==> config.mk <==
export PLATFORM = asap7
export DESIGN_NAME = mem_burst_master
export DESIGN_NICKNAME = d
export VERILOG_FILES = /design/src/rtl/mem_burst_master.sv
export SDC_FILE = /design/constraint.sdc
export NUM_CORES = 1
export LEC_CHECK = 0
export BUFFER_PORTS_ARGS = -buffer_cell BUFx2_ASAP7_75t_R
export CAP_MARGIN = 20
export CORE_MARGIN = 1
export CORE_UTILIZATION = 45
export CORNER = TC
export CTS_CLUSTER_DIAMETER = 50
export CTS_CLUSTER_SIZE = 28
export DETAILED_ROUTE_END_ITERATION = 8
export GPL_TIMING_DRIVEN = 0
export PLACE_DENSITY_LB_ADDON = 0.25
export SYNTH_ARGS = -nofsm -noshare
export SYNTH_HDL_FRONTEND = slang
export SYNTH_SLANG_ARGS = --single-unit
export TNS_END_PERCENT = 10
==> constraint.sdc <==
# times in ps, capacitances in fF
create_clock -name clk -period 283 [get_ports clk]
set_clock_uncertainty 15 [all_clocks]
set_input_delay 28.3 -clock clk [delete_from_list [all_inputs] [get_ports clk]]
set_output_delay 28.3 -clock clk [all_outputs]
set_load 1 [all_outputs]
==> src/rtl/mem_burst_master.sv <==
// Burst initiator for the 8x8 single-port memory: accepts burst commands,
// streams write beats to the memory port, and buffers read beats in a small
// response FIFO so that backpressure throttles issue instead of losing data.
module mem_burst_master #(
  parameter int unsigned AW = 3,
  parameter int unsigned DW = 8,
  parameter int unsigned LW = 3
) (
  input  logic          clk,
  input  logic          reset,
  input  logic          cmd_valid_i,
  output logic          cmd_ready_o,
  input  logic          cmd_write_i,
  input  logic [AW-1:0] cmd_addr_i,
  input  logic [LW-1:0] cmd_len_i,
  input  logic          wr_valid_i,
  output logic          wr_ready_o,
  input  logic [DW-1:0] wr_data_i,
  output logic          rd_valid_o,
  input  logic          rd_ready_i,
  output logic [DW-1:0] rd_data_o,
  output logic          rd_last_o,
  output logic          busy_o,
  output logic          mem_op_o,
  output logic [AW-1:0] mem_addr_o,
  output logic [DW-1:0] mem_wdata_o,
  input  logic [DW-1:0] mem_rdata_i
);

  localparam int unsigned FIFO_DEPTH = 2;

  typedef enum logic [1:0] {
    ST_IDLE    = 2'd0,
    ST_WR      = 2'd1,
    ST_RD      = 2'd2,
    ST_RD_WAIT = 2'd3
  } state_e;

  state_e        state_q, state_d;
  logic [AW-1:0] ptr_q, ptr_d;
  logic [LW-1:0] cnt_q, cnt_d;
  logic          inflight_q, inflight_d;
  logic          infl_last_q, infl_last_d;

  logic          cmd_ready_q, cmd_ready_d;
  logic          wr_ready_q, wr_ready_d;
  logic          busy_q, busy_d;
  logic          mem_op_q, mem_op_d;
  logic [AW-1:0] mem_addr_q, mem_addr_d;
  logic [DW-1:0] mem_wdata_q, mem_wdata_d;

  logic [DW-1:0] fifo_data_q [FIFO_DEPTH];
  logic [FIFO_DEPTH-1:0] fifo_last_q;
  logic          fifo_head_q, fifo_tail_q;
  logic [1:0]    fifo_cnt_q;

  logic          cmd_fire, wr_fire, rd_push, rd_pop, rd_issue, last_beat;
  logic [2:0]    rd_occ;

  // Handshakes and read-issue throttle (occupancy after this cycle's pop)
  assign cmd_fire  = cmd_valid_i & cmd_ready_q;
  assign wr_fire   = wr_valid_i & wr_ready_q;
  assign rd_push   = inflight_q;
  assign rd_pop    = rd_valid_o & rd_ready_i;
  assign rd_occ    = 3'(fifo_cnt_q) + 3'(inflight_q) - 3'(rd_pop);
  assign rd_issue  = (state_q == ST_RD) && (rd_occ < 3'd2);
  assign last_beat = (cnt_q == '0);

  // State register
  always_ff @(posedge clk) begin
    if (reset) begin
      state_q <= ST_IDLE;
    end else begin
      state_q <= state_d;
    end
  end

  // Next-state logic
  always_comb begin
    state_d = state_q;
    case (state_q)
      ST_IDLE: begin
        if (cmd_fire) state_d = cmd_write_i ? ST_WR : ST_RD;
      end
      ST_WR: begin
        if (wr_fire && last_beat) state_d = ST_IDLE;
      end
      ST_RD: begin
        if (rd_issue && last_beat) state_d = ST_RD_WAIT;
      end
      ST_RD_WAIT: begin
        // The final beat is captured into the FIFO on this edge.
        if (inflight_q) state_d = ST_IDLE;
      end
      default: state_d = ST_IDLE;
    endcase
  end

  // Output and datapath next values
  always_comb begin
    cmd_ready_d = (state_d == ST_IDLE);
    wr_ready_d  = (state_d == ST_WR);
    busy_d      = (state_d != ST_IDLE);
    mem_op_d    = wr_fire;
    mem_addr_d  = mem_addr_q;
    mem_wdata_d = mem_wdata_q;
    ptr_d       = ptr_q;
    cnt_d       = cnt_q;
    inflight_d  = rd_issue;
    infl_last_d = rd_issue & last_beat;

    if (wr_fire || rd_issue) begin
      mem_addr_d = ptr_q;
      ptr_d      = ptr_q + AW'(1);
      cnt_d      = cnt_q - LW'(1);
    end
    if (wr_fire) mem_wdata_d = wr_data_i;
    if (cmd_fire) begin
      ptr_d = cmd_addr_i;
      cnt_d = cmd_len_i;
    end
  end

  // Registered outputs, burst pointer/counter and in-flight tracking
  always_ff @(posedge clk) begin
    if (reset) begin
      cmd_ready_q <= 1'b1;
      wr_ready_q  <= 1'b0;
      busy_q      <= 1'b0;
      mem_op_q    <= 1'b0;
      mem_addr_q  <= '0;
      mem_wdata_q <= '0;
      ptr_q       <= '0;
      cnt_q       <= '0;
      inflight_q  <= 1'b0;
      infl_last_q <= 1'b0;
    end else begin
      cmd_ready_q <= cmd_ready_d;
      wr_ready_q  <= wr_ready_d;
      busy_q      <= busy_d;
      mem_op_q    <= mem_op_d;
      mem_addr_q  <= mem_addr_d;
      mem_wdata_q <= mem_wdata_d;
      ptr_q       <= ptr_d;
      cnt_q       <= cnt_d;
      inflight_q  <= inflight_d;
      infl_last_q <= infl_last_d;
    end
  end

  // Two-entry response FIFO; captures the in-flight beat one edge after issue
  always_ff @(posedge clk) begin
    if (reset) begin
      for (int i = 0; i < FIFO_DEPTH; i++) fifo_data_q[i] <= '0;
      fifo_last_q <= '0;
      fifo_head_q <= 1'b0;
      fifo_tail_q <= 1'b0;
      fifo_cnt_q  <= '0;
    end else begin
      if (rd_push) begin
        fifo_data_q[fifo_tail_q] <= mem_rdata_i;
        fifo_last_q[fifo_tail_q] <= infl_last_q;
        fifo_tail_q              <= ~fifo_tail_q;
      end
      if (rd_pop) fifo_head_q <= ~fifo_head_q;
      fifo_cnt_q <= fifo_cnt_q + 2'(rd_push) - 2'(rd_pop);
    end
  end

  assign cmd_ready_o = cmd_ready_q;
  assign wr_ready_o  = wr_ready_q;
  assign busy_o      = busy_q;
  assign mem_op_o    = mem_op_q;
  assign mem_addr_o  = mem_addr_q;
  assign mem_wdata_o = mem_wdata_q;
  assign rd_valid_o  = (fifo_cnt_q != '0);
  assign rd_data_o   = fifo_data_q[fifo_head_q];
  assign rd_last_o   = fifo_last_q[fifo_head_q];

endmodule
---- Word-level counts from Yosys, hierarchy flattened ----
Memories as Yosys holds them, arrays and structs flattened. A register that Yosys moved wholly into a read port is not among the register bits.
Cells that the tools add are included.
storage, ports and cells
  bits in registers ....................... 31
  bits in writable memories ............... 16
  input bits .............................. 28
  output and inout bits ................... 25
  logic and storage cells ................. 73
  memories ................................ 1
memory list
  name         depth  bits a word  rd ports  clocked after Yosys merged registers in  wr ports  RTL line  source
  fifo_data_q  2      8            1         1                                        2         52        logic [DW-1:0] fifo_data_q [FIFO_DEPTH];
operators by class
  $add $sub $neg .......................... 6
  order comparisons ....................... 4
  equal/unequal tests ..................... 4
  mux-type cells .......................... 25
  bitwise gates (word level) .............. 6
  reductions and logical operators ........ 12
operators by type and width
  cell                                                        number
  2-to-1 mux 1 bit                                            12
  2-to-1 mux 3 bit                                            4
  2-to-1 mux 2 bit                                            5
  2-to-1 mux 8 bit                                            1
  case mux 2 bit (4 select lines)                             1
  OR reduction 8 bit                                          1
  nonzero test 2 bit                                          3
  bitwise AND 1 bit                                           4
  == test 2 x 1 -> 1 bit, second input constant               2
  == test 2 bit, second input constant                        2
  logical AND 1 bit                                           4
  zero test 2 bit                                             2
  less-than comparator 1 x 2 -> 1 bit, second input constant  2
  adder 2 x 1 -> 3 bit                                        1
  adder 3 x 1 -> 3 bit, second input constant                 1
  zero test 3 bit                                             1
  less-than comparator 3 x 2 -> 1 bit, second input constant  1
  subtractor 3 x 1 -> 3 bit                                   1
  subtractor 3 x 1 -> 3 bit, second input constant            1
  adder 2 x 1 -> 2 bit                                        1
  bitwise mux 2 bit                                           1
  inverter 1 bit                                              2
  subtractor 2 x 1 -> 2 bit                                   1
  demux 1 bit (select 1 bit)                                  1
  2 further kinds                                             2

---- Longest topological paths before layout ----
  depth after elaboration ................. 9
  mapped depth ............................ 6
  depth with buffers taken out ............ 4

---- Least setup slack after synthesis ----
Ideal clock, no wire load.
  path type ............................... register -> register
  start point ............................. register fifo_cnt_q[0]
  end point ............................... register cnt_q[1]
  setup time .............................. 21.4 ps
  arrival ................................. 195.7 ps
  data required time ...................... 246.6 ps
  path slack .............................. 50.9 ps
  stages on the path, launching flop included .. 6
  buffers on the path ..................... 1
  period minus slack after synthesis ...... 232.1 ps
  cell sequence ........................... DFFHQNx1 -> OA21x2 -> AOI21x1 -> OA211x2 -> BUFx2 -> OAI22x1
between the ends
  longest elaborated chain between the ends .. 7
  elaborated cells on any way between the ends .. 8
  classes of those cells .................. add/sub (2); order compare (1); bitwise (1); reduce/logical (4)
RTL lines
  item                                                          RTL line  source
  from (decl)                                                   55        logic [1:0] fifo_cnt_q;
  from (signal assigned)                                        166       fifo_cnt_q <= fifo_cnt_q + 2'(rd_push) - 2'(rd_pop);
  branches (longest 2 deep; another with adder 2 x 1 -> 3 bit)  --
  subtractor 3 x 1 -> 3 bit (*)                                 65        assign rd_occ = 3'(fifo_cnt_q) + 3'(inflight_q) - 3'(rd_pop);
  less-than comparator 3 x 2 -> 1 bit (*)                       66        assign rd_issue = (state_q == ST_RD) && (rd_occ < 3'd2);
  logical AND 1 bit (*)                                         66
  logical OR 1 bit (*)                                          112       if (wr_fire || rd_issue) begin
  nonzero test 2 bit (no source line) (*)                       --
  to (signal assigned)                                          145       cnt_q <= cnt_d;
  to (decl)                                                     41        logic [LW-1:0] cnt_q, cnt_d;
Every way passes the cells marked *.
A chain may end at the register's enable or synchronous reset.

---- Worst setup path after layout ----
  start point ............................. register cmd_ready_q, in the netlist cmd_ready_o
  end point ............................... output cmd_ready_o
RTL lines
  item                    RTL line  source
  from (decl)             45        logic cmd_ready_q, cmd_ready_d;
  from (signal assigned)  138       cmd_ready_q <= cmd_ready_d;
  to (decl)               12        output logic cmd_ready_o,
No word-level cell between the ends.

==> impl_results.md <==
* IO Count at 53
* Via Count at 2585
* Die area at between 100 and 150 sq um
* Period Utilization, post-route at 0.947
* Most common cell after layout, fill and taps aside: BUFx2
* First-pass DRT Iterations at 4
* Final setup margin at roughly 15 ps
* Max_slew headroom at 0.783
* VDD IR max at roughly 0.0034 V
* Combinational Power Share at 0.277
* Seq cells post-synth at 48
* Initial drt markers at 107
* Grt ovf at 0
* CTS root buf: BUFx2
* NetSw at 0.146 mW
* First-pass GRT wire length at between 1 and 1.5 mm
* Clock transition at the registers of the reported paths at 46 ps
* Worst-Skew Late Latency at 56 ps
* Hold Violations, Final at 0
* Total track usage at 0.0709
* Row cnt at 31
* Final Power at 0.518 mW
* Vias in the first global route at 2379
* Commonest cells after routing, fill and taps aside: 100 x BUFx2, 48 x DFFHQNx1, 43 x INVx1, 24 x OA211x2, 19 x AO22x1
* Pint at approximately 0.37 mW
* Post-CTS Setup Repair Bufs at 0
* Routed len/inst at 1.60 um
* Setup CP Type: reg2out
* Reg-to-Reg Start: cmd_ready_o
* Mapped Cells at between 200 and 300
* Avg Cell Area, Syn at 0.132 sq um
* WP data arrival at roughly 220 ps
* Final setup viols at 0
* Max-cap check violation count at 0
* Min-delay src: mem_rdata_i[2]
* Global placement routability congestion at 0.495
* Clock Power Share at 0.248
* Worst Setup Start Kind: register
* Seq pwr share at 0.475
* Die Ht at between 10 and 15 um
* Ys Warns at 1
* Hold Crit Class: in2reg
* Drt via density at approximately 6.3
* Number of remaining DRC errors at 0
* CTS tree: built
* Largest net degree at the start of global routing at 17
* CTS sink cnt at 48
* Status: finished, final reports clean
* Switching Share at 0.281
* Pre-CTS WS at 35.1 ps
* Netlist cell types at 36
* Maximum clock rate at 3730 MHz
* Synthesis-to-finish area growth at 26.3%
* Fin nets at 376
* CP startpoint: cmd_ready_o
* Worst Path Required at 240 ps
* Setup TNS at 0 ps
* Synthesized area at 33.9 sq um
* Pwr dens at 12100 nW/um^2
* Port bufs at 51
* Worst Setup End Kind: primary output
* Initial Util at 0.469
* Pins Over Slew Limit at 0
* Total Wirelength at 657 um
* Minimum clock period at 268 ps
* Ant. Diodes at 0
* CP max FO at 10
* Antenna Nets Post-Route at 0
* Core ar. at 72.3 sq um
* Slew @ Worst Pin at 69.5 ps
* H-Tree Depth at 2
* Share of layout cells above drive strength 1 at 0.496
* Die X-Extent at about 11 um
* RSZ-0062 raised after global routing: false
* Syn Nets at 285
* CTS max path bufs at 2
* Leakage at just under 40 nW
* Dpl hpwl at 467 um
* Seq/Total Area, Yosys at 0.413
* Post-CTS Resized at 0
* Number of CTS-inserted buffers at 5
## through the flow
stage	std cells	util	hold WS (ps)	cell area, sq um
2_1_floorplan	257	-	15.9	33.9
3_3_place_gp	370	0.545	38.0	39.4
3_5_place_dp	370	0.545	38.3	39.4
4_1_cts	402	0.583	1.40	42.2
5_1_grt	411	0.592	0.00108	42.8
6_report	411	0.592	2.80	42.8
## critical path, cell delays in order, from the launching register on
cell and delay [ps]:
DFFHQNx1 75, INVx1 34, BUFx3 35, BUFx2 23
## per-layer routing
metal / share of wire / vias to the layer above / wire length [um] / track usage
M7: 0 / - / 0 / 0
M6: 0 / 0 / 0 / 0
M5: 0.035 / 0 / 23 / 0.0210
M4: 0.10 / 27 / 68 / 0.0263
M3: 0.45 / 141 / 293 / 0.131
M2: 0.41 / 1336 / 271 / 0.168
M1: - / 1081 / - / -
## cells by family after synthesis
kind of cell           after synthesis  synth area share
AO/OA/AOI/OAI                       83             0.296
XOR/XNOR                             2           0.00946
buffers and inverters               61             0.101
flip-flops                          48             0.413
AND/OR/NAND/NOR                     63             0.181
## Yosys cell counts
cell type,n,area share
OR3x1,11,0.028
AND4x1,4,0.012
AO222x2,1,0.0052
OR5x1,1,0.0034
OR4x1,3,0.0090
NOR2x1,1,0.0026
OAI21x1,3,0.010
BUFx3,2,0.0052
XNOR2x2,1,0.0047
XOR2x2,1,0.0047
OA211x2,24,0.083
AND4x2,2,0.0069
AND3x1,9,0.023
AO21x2,2,0.0060
OR3x2,1,0.0030
DFFHQNx1,48,0.41
BUFx6f,3,0.013
AOI21x1,2,0.0069
AO221x1,1,0.0043
AND2x2,6,0.015
AOI211x1,3,0.015
INVx2,2,0.0034
AO22x1,19,0.074
OAI22x1,4,0.017
NAND2x1,14,0.036
BUFx2,10,0.021
AND5x1,2,0.0069
NOR3x1,2,0.0095
BUFx4,1,0.0030
OR2x2,6,0.015
OA31x2,1,0.0064
OA22x2,1,0.0043
AO21x1,6,0.015
NAND3x2,1,0.0086
OA21x2,16,0.048
INVx1,43,0.055
## power groups by stage
stage                     clock [mW]  combinational [mW]  sequential [mW]
after floorplan                    0               0.107            0.254
after global placement             0               0.135            0.256
after detailed placement           0               0.135            0.256
after CTS                      0.130               0.142            0.246
after global routing           0.136               0.150            0.247
final                          0.128               0.143            0.246
## flip-flops by register name (all words and copies together) (netlist names), 2 cells and up, named ones only
register	flops
mem_wdata_o	8
fifo_cnt_q	2
fifo_data_q	16
ptr_q	3
mem_addr_o	3
fifo_last_q	2
cnt_q	3
state_q	2
## worst paths after layout
kind / slack, ps / cells after the start / to
worst min register to register: 44 / 1 / mem_addr_o[2]
worst max-delay path: 15 / 3 / cmd_ready_o
worst max register to register: 26 / 5 / cnt_q[1]
worst min-delay path: 3 / 4 / fifo_data_q[1][2]
## layout make-up
type                       instances  area (sq um)
tap                               62          1.81
clock buffer                       8         0.991
fill                             401          29.5
buffer                            15          1.37
multi-input combinational        148          16.5
inverter                          45          2.00
sequential                        48          14.0
timing repair buffer              85          6.20
## repair_timing
item,CTS,global route
hold buffers,25,9
setup endpoints to repair,2,0
endpoints found under the hold margin,28,10
Note: power is estimated with default switching activity, not from simulation.
